File: src/rtl/byte_serial_adder.sv
// Byte-serial adder: adds two NBYTES-byte operands one byte pair per cycle,
// least significant byte first, with valid/ready handshakes on both sides.
module byte_serial_adder #(
  parameter int NBYTES = 4
) (
  input  logic       CLK,
  input  logic       RST,
  input  logic       START,
  input  logic       CI,
  input  logic [7:0] A_IN,
  input  logic [7:0] B_IN,
  input  logic       IN_VALID,
  output logic       IN_READY,
  output logic [7:0] SUM_OUT,
  output logic       OUT_VALID,
  input  logic       OUT_READY,
  output logic       OUT_LAST,
  output logic       CO,
  output logic       BUSY,
  output logic       DONE
);

  localparam int CW = $clog2(NBYTES) + 1;
  localparam logic [CW-1:0] LAST_IDX = CW'(NBYTES - 1);

  typedef enum logic [1:0] {
    IDLE  = 2'd0,
    RUN   = 2'd1,
    DRAIN = 2'd2
  } state_t;

  state_t        state_q, state_d;
  logic [CW-1:0] cnt_q, cnt_d;
  logic          carry_q, carry_d;
  logic [7:0]    sum_q, sum_d;
  logic          out_valid_q, out_valid_d;
  logic          out_last_q, out_last_d;
  logic          co_q, co_d;
  logic          done_q, done_d;

  logic       in_ready;
  logic       accept;
  logic       consume;
  logic [8:0] add_res;

  // The single output register may be refilled in the same cycle it is drained.
  assign in_ready = (state_q == RUN) && (!out_valid_q || OUT_READY);
  assign accept   = IN_VALID && in_ready;
  assign consume  = out_valid_q && OUT_READY;
  assign add_res  = {1'b0, A_IN} + {1'b0, B_IN} + {8'd0, carry_q};

  always_comb begin
    state_d     = state_q;
    cnt_d       = cnt_q;
    carry_d     = carry_q;
    sum_d       = sum_q;
    out_valid_d = out_valid_q;
    out_last_d  = out_last_q;
    co_d        = co_q;
    done_d      = 1'b0;

    if (consume) begin
      out_valid_d = 1'b0;
    end

    case (state_q)
      IDLE: begin
        if (START) begin
          carry_d = CI;
          cnt_d   = '0;
          co_d    = 1'b0;
          state_d = RUN;
        end
      end
      RUN: begin
        if (accept) begin
          sum_d       = add_res[7:0];
          carry_d     = add_res[8];
          out_valid_d = 1'b1;
          out_last_d  = (cnt_q == LAST_IDX);
          cnt_d       = cnt_q + CW'(1);
          if (cnt_q == LAST_IDX) begin
            co_d    = add_res[8];
            state_d = DRAIN;
          end
        end
      end
      DRAIN: begin
        // Only the final byte can still be pending here.
        if (consume) begin
          done_d  = 1'b1;
          state_d = IDLE;
        end
      end
      default: state_d = IDLE;
    endcase
  end

  always_ff @(posedge CLK or posedge RST) begin
    if (RST) begin
      state_q     <= IDLE;
      cnt_q       <= '0;
      carry_q     <= 1'b0;
      sum_q       <= 8'h00;
      out_valid_q <= 1'b0;
      out_last_q  <= 1'b0;
      co_q        <= 1'b0;
      done_q      <= 1'b0;
    end else begin
      state_q     <= state_d;
      cnt_q       <= cnt_d;
      carry_q     <= carry_d;
      sum_q       <= sum_d;
      out_valid_q <= out_valid_d;
      out_last_q  <= out_last_d;
      co_q        <= co_d;
      done_q      <= done_d;
    end
  end

  assign IN_READY  = in_ready;
  assign SUM_OUT   = sum_q;
  assign OUT_VALID = out_valid_q;
  assign OUT_LAST  = out_last_q;
  assign CO        = co_q;
  assign BUSY      = (state_q != IDLE);
  assign DONE      = done_q;

endmodule

File: config.mk
export PLATFORM = asap7
export DESIGN_NAME = byte_serial_adder
export DESIGN_NICKNAME = d
export VERILOG_FILES = /design/src/rtl/byte_serial_adder.sv
export SDC_FILE = /design/constraint.sdc
export NUM_CORES = 1
export LEC_CHECK = 0
export BUFFER_PORTS_ARGS = -buffer_cell BUFx2_ASAP7_75t_R
export CORE_AREA = 3 3 11.6 11.8
export CORNER = TC
export DETAILED_ROUTE_END_ITERATION = 8
export DIE_AREA = 0 0 14.6 14.8
export SLEW_MARGIN = 20
export SYNTH_ARGS = -nofsm -noshare
export SYNTH_HDL_FRONTEND = slang
export SYNTH_SLANG_ARGS = --single-unit
File: constraint.sdc
# times in ps, capacitances in fF
create_clock -name CLK -period 340 [get_ports CLK]
set_input_delay 34 -clock CLK [delete_from_list [all_inputs] [get_ports CLK]]
set_output_delay 34 -clock CLK [all_outputs]
set_load 0.5 [all_outputs]
# Yosys cells after proc, flatten, opt, wreduce, memory -nomap -nowiden
# Index checks and enable logic that the tools add are counted.
# Widths: inputs -> output; s select.
[classes]
add_sub_neg = 3
eq_ne = 7
mux = 20
reduce_logical = 12
[op_table]
columns = ["op", "n"]
rows = [
  ["$mux 1", 10],
  ["$add 8x8->9", 1],
  ["$add 9x1->9", 1],
  ["$mux 2", 4],
  ["$reduce_and 4->1", 2],
  ["$mux 3", 2],
  ["$ne 2x2->1 const B", 3],
  ["$pmux 2 s3", 1],
  ["$pmux 3 s2", 1],
  ["$pmux 1 s2", 2],
  ["$reduce_bool 2->1", 2],
  ["$add 3x1->3 const B", 1],
  ["$eq 3x2->1 const B", 1],
  ["$logic_and 1x1->1", 3],
  ["$reduce_and 3->1", 1],
  ["$eq 2x1->1 const B", 1],
  ["$eq 2x2->1 const B", 1],
  ["$logic_not 2->1", 1],
  ["$ne 2x1->1 const B", 1],
  ["$reduce_and 2->1", 1],
  ["$logic_not 1->1", 1],
  ["$logic_or 1x1->1", 1],
]
[word_totals]
regBits = 18
inputBits = 22

# Depth between registers and ports, before layout
# Gate-level depths: netlist of run 1.
[depth]
word_depth = 6
mapped_depth = 11

# Worst setup path before layout of run 1
# OpenSTA, ideal clock, no wires.
[synth_timing]
path_kind = "register to register"
start = "register carry_q"
end = "register sum_q[7], in the netlist SUM_OUT[7]"
setup_ps = 28.0
arrival_ps = 285.6
required_time_ps = 312.0
slack_ps = 26.4
stages_incl_launch_ff = 12
synth_period_minus_slack_ps = 313.6
cell_sequence = "DFFASRHQNx1 > INVx1 > FAx1 > INVx1 > FAx1 > INVx1 > FAx1 > INVx1 > AO21x1 > AO221x1 > AND4x1 > AOI211x1"
[synth_between]
elab_chain_len = 1
[synth_rtl]
columns = ["item", "line_no", "source"]
rows = [
  ["from (decl)", "34", "logic carry_q, carry_d;"],
  ["from (signal assigned)", "112", "carry_q <= carry_d;"],
  ["$add 9x1->9", "50", "assign add_res = {1'b0, A_IN} + {1'b0, B_IN} + {8'd0, carry_q};"],
  ["to (signal assigned)", "113", "sum_q <= sum_d;"],
  ["to (decl)", "35", "logic [7:0] sum_q, sum_d;"],
]
# No other way between the ends.
# A chain may end at the register's enable or synchronous reset.

# Final worst setup path of run 1
# Ends and elaborated chain as after synthesis.

==> results.cfg, run 1 <==
[grt]
grt_pass1_vias = 1273
overflow = 0
grt_max_degree = 19
grt_pass1_wl_um = 667
track_usage = 0.0251

[drt]
wl_m3_um = 182
wl_per_cell_um = 1.72
drtIter0Drc = 35
wl_m2_um = 154
detail-route-antenna-nets = 0
wl_m4_um = 53
wirelength_um = 426
vias = 1281
drcViolationCount = 0
firstDrtPassIters = 4
via_per_inst = 5.19

[placement]
port_buffers = 35
postPlaceCellArea_um2 = 22.8
pre_cts_ws_ps = 11.3
gp_congestion = 0.532
placed_cells = 243
place_hpwl_um = 361

[cts]
hold_buffers = 0
clock_sink_count = 18
clk_pin_slew_worst_paths_ps = 33
cts-root-buf = BUFx2
htree_levels = 1
cts_tree = done
clk_latency_ps = 46
post-cts-setup-buffers = 0
clockBufferDepth = 2
cts_resized = 0
cts_made_buffers = 3

[finish]
layout_commonest_cell = BUFx2
antenna_cells = 0
fin_nets = 211
areaGrowthSynthToFinish_pct = 28.7
nFillCells = 370
postLayoutCellArea_um2 = 23.2
most-common-layout-cells = BUFx2 (38), INVx1 (21), DFFASRHQNx1 (18), TIEHIx1 (18), NAND2x1 (11)
drive_above_1_share = 0.449
final_cells = 247

[sta]
rsz0062_at_grt = true
drv_slew = 0
setup_slack_ps = 14.2
fin_skew_ps = 3.74
fmax_mhz = 3070
whs_ps = 4.66
setup-violations-final = 0
fin_crit_sh = 0.958
tightest_slew_ps = 153
finalHoldViolCount = 0
slew_headroom = 0.523
fin_crit_ps = 326

[min_path]
hold_class = in2reg

[die]
io_pins = 36
start_util = 0.253
fp-row-count = 31
die_area_um2 = 216
die_w_um = 14.6
die_h_um = 14.8
core_um2 = 71.4

[logic_synthesis]
ys_seq_area_frac = 0.378
netlist_area_um2 = 18.0
synth_ff_type = DFFASRHQNx1
async_flop_share = 1.00
synth.distinct_cells = 31
synth_cells = 131
ys_warn_count = 1
avgSynthCellArea_um2 = 0.138
synth_seq_cells = 18

[power]
powerDensity_nw_per_um2 = 14500
power_uw = 337
ir_drop_uv = 2220
p_leak_uw = 0.0148

[worst_setup_path]
cp_max_fo = 2
crit_type = reg2reg
cp.arrival_ps = 353
start_kind = flip-flop
end_kind = flip-flop
cp_data_required_time_ps = 367

[flow_run]
cap_violations = 0

[run_status]
outcome = completed
[logic make-up after synthesis]
kind of cell | share of synthesized area
other | 0.00243
adders and majority gates | 0.0631
DFF | 0.378
AOI/OAI and AO/OA | 0.194
and+or+nand+nor | 0.209
buffers and inverters | 0.0825
xor gates and xnor gates | 0.0711
[critical path, stage by stage, from the launching register on]
cell and delay (ps):
DFFASRHQNx1 66, INVx1 16, FAx1 22, INVx1 17, FAx1 23, INVx1 22
FAx1 33, INVx1 13, AO21x1 26, AO221x1 33, AND4x1 21, AOI211x1 14
[area by class of cell]
type                       count  area [um2]  share of cell area
inverter                      22       0.991              0.0427
multi-input combinational     86        9.68               0.417
clock buffer                   4       0.394              0.0170
sequential                    18        6.82               0.294
tie                           18       0.787              0.0339
tap                           62        1.81              0.0779
timing repair buffer          37        2.73               0.117
[flip-flops by register name (all words and copies together) (netlist names)]
signal	flops
CO	1
DONE	1
OUT_LAST	1
OUT_VALID	1
SUM_OUT	8
carry_q	1
cnt_q	3
state_q	2
[where the power goes]
part	total, uW	internal, uW	leakage [uW]	switching, uW
clock network	39.1	19.0	0.000443	20.1
logic	178	96.0	0.0112	81.9
registers	120	100	0.00315	19.8
[path summary, 6_finish.rpt]
check,slack [ps],startpoint,endpoint,depth (start not counted)
setup reg to reg,14,carry_q$_DFFE_PP0P_,SUM_OUT[7]$_DFFE_PP0P_,11
hold / removal,5,OUT_READY,DONE$_DFF_PP0_,2
hold reg to reg,56,OUT_LAST$_DFFE_PP0P_,OUT_LAST$_DFFE_PP0P_,1
min in group asynchronous,18,RST,SUM_OUT[0]$_DFFE_PP0P_,2
max in group asynchronous,291,RST,SUM_OUT[7]$_DFFE_PP0P_,2
setup / recovery,14,carry_q$_DFFE_PP0P_,SUM_OUT[7]$_DFFE_PP0P_,11
[metal layers]
layer	vias to the layer above	track usage	share of wire
M3	55	0.0444	0.43
M2	694	0.0480	0.36
M1	512	-	-
M7	-	0	0
M6	0	0	0
M4	20	0.0155	0.12
M5	0	0.0166	0.082
[cell usage after synthesis, types with 2 or more instances]
cell type / n / area [um2]
INVx1: 21 / 0.919
DFFASRHQNx1: 18 / 6.82
NAND2x1: 11 / 0.962
AO21x1: 10 / 0.875
AND2x2: 9 / 0.787
OA21x2: 9 / 0.919
XOR2x2: 6 / 0.962
OR2x2: 5 / 0.437
MAJx2: 4 / 0.525
NOR2x1: 4 / 0.350
AND3x1: 3 / 0.262
AND4x1: 3 / 0.306
AOI211x1: 3 / 0.525
FAx1: 3 / 0.612
OAI21x1: 3 / 0.350
BUFx6f: 2 / 0.292
OR2x4: 2 / 0.233
XNOR2x2: 2 / 0.321
[metrics by stage]
stage                     utilization  TNS, ps
after floorplan                     -        0
after global placement          0.320        0
after detailed placement        0.320        0
after CTS                       0.325        0
after global routing            0.325    -1.26
final                           0.325        0
(Power assumes the default switching activity.)
==> inputs of run 2 (changes only) <==
==> constraint.sdc (replaced) <==
# times in ps, capacitances in fF
create_clock -name CLK -period 390 [get_ports CLK]
set_input_delay 19.5 -clock CLK [delete_from_list [all_inputs] [get_ports CLK]]
set_output_delay 19.5 -clock CLK [all_outputs]
set_load 0.5 [all_outputs]
==> run 2 against run 1 <==
Clock power fell by 12%. Setup slack better by 48 ps. Count of clock-buffer cells in the layout unchanged. Final cell count is 0.40% higher. Critical endpoint unchanged. Highest routed layer unchanged.
==> results.cfg, run 2 (synthesis results as in run 1) <==
[finish]
fin_util = 0.326
fin_nets = 212
multi_input_area_um2 = 9.68
most-common-layout-cells = BUFx2 (39), INVx1 (21), DFFASRHQNx1 (18), TIEHIx1 (18), NAND2x1 (11)
largest_reg_flops = 8
layout_commonest_cell = BUFx2
drive_above_1_share = 0.452
nFillCells = 377
antenna_cells = 0
final_cells = 248
areaGrowthSynthToFinish_pct = 29.1
register_area_um2 = 6.82

[cts]
post-cts-setup-buffers = 0
htree_levels = 1
clk_pin_slew_worst_paths_ps = 34
cts_tree = done
clockBufferDepth = 2
cts-root-buf = BUFx2
cts_made_buffers = 3
clock_sink_count = 18
clk_latency_ps = 46
hold_buffers = 1
cts_resized = 0

[worst_setup_path]
cp_max_fo = 2
r2r-end = SUM_OUT[7]$_DFFE_PP0P_
cp_data_required_time_ps = 418
endpoint = SUM_OUT[7]$_DFFE_PP0P_
r2r-start = carry_q$_DFFE_PP0P_
crit_path_start = carry_q$_DFFE_PP0P_
crit_type = reg2reg
worst-r2r-setup-slack_ps = 62
end_kind = flip-flop
cp.arrival_ps = 356
r2r_cells = 11
start_kind = flip-flop

[placement]
place_hpwl_um = 366
gp_congestion = 0.529
pre_cts_ws_ps = 57.5
port_buffers = 35
placed_cells = 243

[sta]
tightest_slew_ps = 157
setup_tns_ps = 0
fin_crit_sh = 0.841
slew_headroom = 0.511
setup-violations-final = 0
fin_crit_ps = 328
fin_skew_ps = 3.20
finalHoldViolCount = 0
rsz0062_at_grt = false
drv_slew = 0
fmax_mhz = 3050
setup_slack_ps = 61.8

[die]
fp-row-count = 31
die_h_um = 14.8
die_area_um2 = 216
core_um2 = 71.4
io_pins = 36
start_util = 0.253
die_w_um = 14.6

[run_status]
outcome = completed

[drt]
drcViolationCount = 0
detail-route-antenna-nets = 0
wirelength_um = 429
drtIter0Drc = 79
wl_per_cell_um = 1.73
via_per_inst = 5.15
vias = 1276
firstDrtPassIters = 4

[grt]
grt_pass1_vias = 1260
grt_max_degree = 19
track_usage = 0.0251
overflow = 0
grt_pass1_wl_um = 674

[power]
p_leak_uw = 0.0148
powerDensity_nw_per_um2 = 12600
ir_drop_uv = 2080

[min_path]
hold_class = in2reg
hold_depth = 3

[flow_run]
cap_violations = 0
[run 2: cell types whose count changed in the layout (fill, tap and decap cells not counted)]
| cell | previous run | this run |
|---|---|---|
| BUFx2 | 38 | 39 |
[run 2: metal layers]
metal,GRT usage,vias up,wire length [um]
M4,0.0154,19,58
M7,0,-,0
M5,0.0156,0,36
M3,0.0434,66,183
M2,0.0499,677,150
M1,-,514,-
M6,0,0,0
[run 2: critical path: stages (launching register included)]
cell	delay (ps)
DFFASRHQNx1	67
INVx1	16
FAx1	22
INVx1	17
FAx1	25
INVx1	23
FAx1	33
INVx1	13
AO21x1	25
AO221x1	33
AND4x1	22
AOI211x1	13
[run 2: area by class of cell]
| cell class | count | share of cell area |
|---|---|---|
| clock buffer | 4 | 0.0169 |
| multi-input combinational | 86 | 0.416 |
| tie | 18 | 0.0338 |
| timing repair buffer | 38 | 0.120 |
| inverter | 22 | 0.0426 |
| sequential | 18 | 0.293 |
| tap | 62 | 0.0776 |
[run 2: worst min path at each step]
stage / startpoint / slack (ps) / to
after floorplan: OUT_READY / 23 / DONE$_DFF_PP0_
after global placement: OUT_READY / 46 / DONE$_DFF_PP0_
after detailed placement: OUT_READY / 47 / DONE$_DFF_PP0_
after CTS: START / 2 / state_q[0]$_DFFE_PP0P_
after global routing: START / 0.5 / state_q[0]$_DFFE_PP0P_
final: START / 3 / state_q[0]$_DFFE_PP0P_
[run 2: report_power, final]
group          internal [uW]  switching, uW
registers               87.1           17.4
logic                   83.8           71.2
clock network           16.5           18.1
total                    187            107
[run 2: through the flow]
step           area (um2)  total power (uW)  hold WS, ps
2_1_floorplan        18.8               229         23.3
3_3_place_gp         22.8               264         46.3
3_5_place_dp         22.8               265         47.3
4_1_cts              23.3               299         2.03
5_1_grt              23.3               309        0.476
6_report             23.3               294         3.42
==> inputs of run 3 (changes only) <==
==> constraint.sdc (replaced) <==
# times in ps, capacitances in fF
create_clock -name CLK -period 330 [get_ports CLK]
set_input_delay 16.5 -clock CLK [delete_from_list [all_inputs] [get_ports CLK]]
set_output_delay 16.5 -clock CLK [all_outputs]
set_load 0.5 [all_outputs]
==> run 3 against run 2 <==
Clock power increased by 18%. Count of clock-buffer cells in the layout unchanged. Global-route usage about the same. Sequential cell count unchanged. Highest routed layer unchanged.
==> results.cfg, run 3 (synthesis results as in run 1) <==
[placement]
postPlaceCellArea_um2 = 23.0
port_buffers = 35
place_hpwl_um = 363
placed_cells = 245
pre_cts_ws_ps = 5.52
gp_congestion = 0.534

[sta]
fin_crit_ps = 325
slew_headroom = 0.521
drv_slew = 0
setup-violations-final = 0
rsz0062_at_grt = true
fmax_mhz = 3070
fin_skew_ps = 3.85
setup_slack_ps = 4.53
tightest_slew_ps = 153
whs_ps = 1.24
fin_crit_sh = 0.986
finalHoldViolCount = 0

[drt]
via_per_inst = 5.22
wl_per_cell_um = 1.71
vias = 1310
drcViolationCount = 0
detail-route-antenna-nets = 0
firstDrtPassIters = 4
wirelength_um = 429
drtIter0Drc = 16

[die]
start_util = 0.253
die_area_um2 = 216
core_um2 = 71.4
io_pins = 36
die_h_um = 14.8
fp-row-count = 31
die_w_um = 14.6

[power]
p_leak_uw = 0.0151
powerDensity_nw_per_um2 = 15000
p_comb_frac = 0.536
power_uw = 352
ir_drop_uv = 2350
intPower_uw = 225
p_sw_uw = 127
clock_power_share = 0.116
sw_frac_of_total = 0.361
p_seq_frac = 0.348

[finish]
areaGrowthSynthToFinish_pct = 30.5
final_cells = 251
drive_above_1_share = 0.460
fin_nets = 215
postLayoutCellArea_um2 = 23.5
nFillCells = 383
layout_commonest_cell = BUFx2
largest_reg_flops = 8
antenna_cells = 0
most-common-layout-cells = BUFx2 (40), INVx1 (21), DFFASRHQNx1 (18), TIEHIx1 (18), NAND2x1 (11)

[run_status]
outcome = completed

[cts]
clockBufferDepth = 2
cts_tree = done
cts-root-buf = BUFx2
htree_levels = 1
clock_sink_count = 18
clk_latency_ps = 46
clk_pin_slew_worst_paths_ps = 34
cts_made_buffers = 3
cts_resized = 0

[grt]
grt_max_degree = 19
overflow = 0
grt_pass1_wl_um = 670
track_usage = 0.0248
grt_pass1_vias = 1256

[worst_setup_path]
start_kind = flip-flop
r2r-start = carry_q$_DFFE_PP0P_
cp_data_required_time_ps = 361
end_kind = flip-flop
r2r-end = SUM_OUT[5]$_DFFE_PP0P_
worst-r2r-setup-slack_ps = 5
crit_type = reg2reg
cp.arrival_ps = 357
endpoint = SUM_OUT[5]$_DFFE_PP0P_
crit_path_start = carry_q$_DFFE_PP0P_
r2r_cells = 11
cp_max_fo = 2

[min_path]
hold_class = in2async

[flow_run]
cap_violations = 0
[run 3: cell count changes in the layout (fill, tap and decap cells not counted), sizes merged]
cell / delta
BUF: +3
[run 3: layout make-up]
cell class | instances | area, um2 | share of cell area
timing repair buffer | 41 | 3.05 | 0.129
clock buffer | 4 | 0.394 | 0.0167
tap | 62 | 1.81 | 0.0768
inverter | 22 | 0.991 | 0.0421
multi-input combinational | 86 | 9.68 | 0.411
tie | 18 | 0.787 | 0.0335
sequential | 18 | 6.82 | 0.290
[run 3: timing repair]
action	CTS	global route
setup buffers	0	0
setup endpoints to repair	0	2
endpoints found under the hold margin	3	0
hold buffers	2	0
[run 3: power groups by stage]
stage	clock (uW)	combinational [uW]	sequential, uW
after floorplan	0	148	123
after global placement	0	191	125
after detailed placement	0	192	125
after CTS	40.9	193	123
after global routing	42.9	204	125
final	41.0	189	123
[run 3: layer usage]
metal | track usage | vias to the layer above | wire (um)
M1 | - | 520 | -
M2 | 0.0499 | 710 | 159
M3 | 0.0431 | 61 | 184
M4 | 0.0166 | 19 | 58
M5 | 0.0128 | 0 | 27
M6 | 0 | 0 | 0
M7 | 0 | - | 0
[run 3: critical path, stage by stage, from the launching register on]
cell and delay [ps]:
DFFASRHQNx1 64, INVx1 15, FAx1 22, INVx1 17
FAx1 23, INVx1 22, FAx1 33, INVx1 14
AO21x1 25, AO21x1 24, XOR2x2 33, AO21x1 18
[run 3: stage by stage]
step / utilization / TNS, ps
floorplan: - / 0
global placement: 0.322 / 0
detailed placement: 0.322 / 0
CTS: 0.330 / 0
global route: 0.330 / -19.1
finish: 0.330 / 0
[run 3: worst min path at each step]
stage / end / slack (ps) / depth (start not counted)
after floorplan: DONE$_DFF_PP0_ / 20 / 1
after global placement: DONE$_DFF_PP0_ / 43 / 2
after detailed placement: DONE$_DFF_PP0_ / 44 / 2
after CTS: DONE$_DFF_PP0_ / 3 / 3
after global routing: DONE$_DFF_PP0_ / 3 / 3
final: CO$_DFFE_PP0P_ / 1 / 2
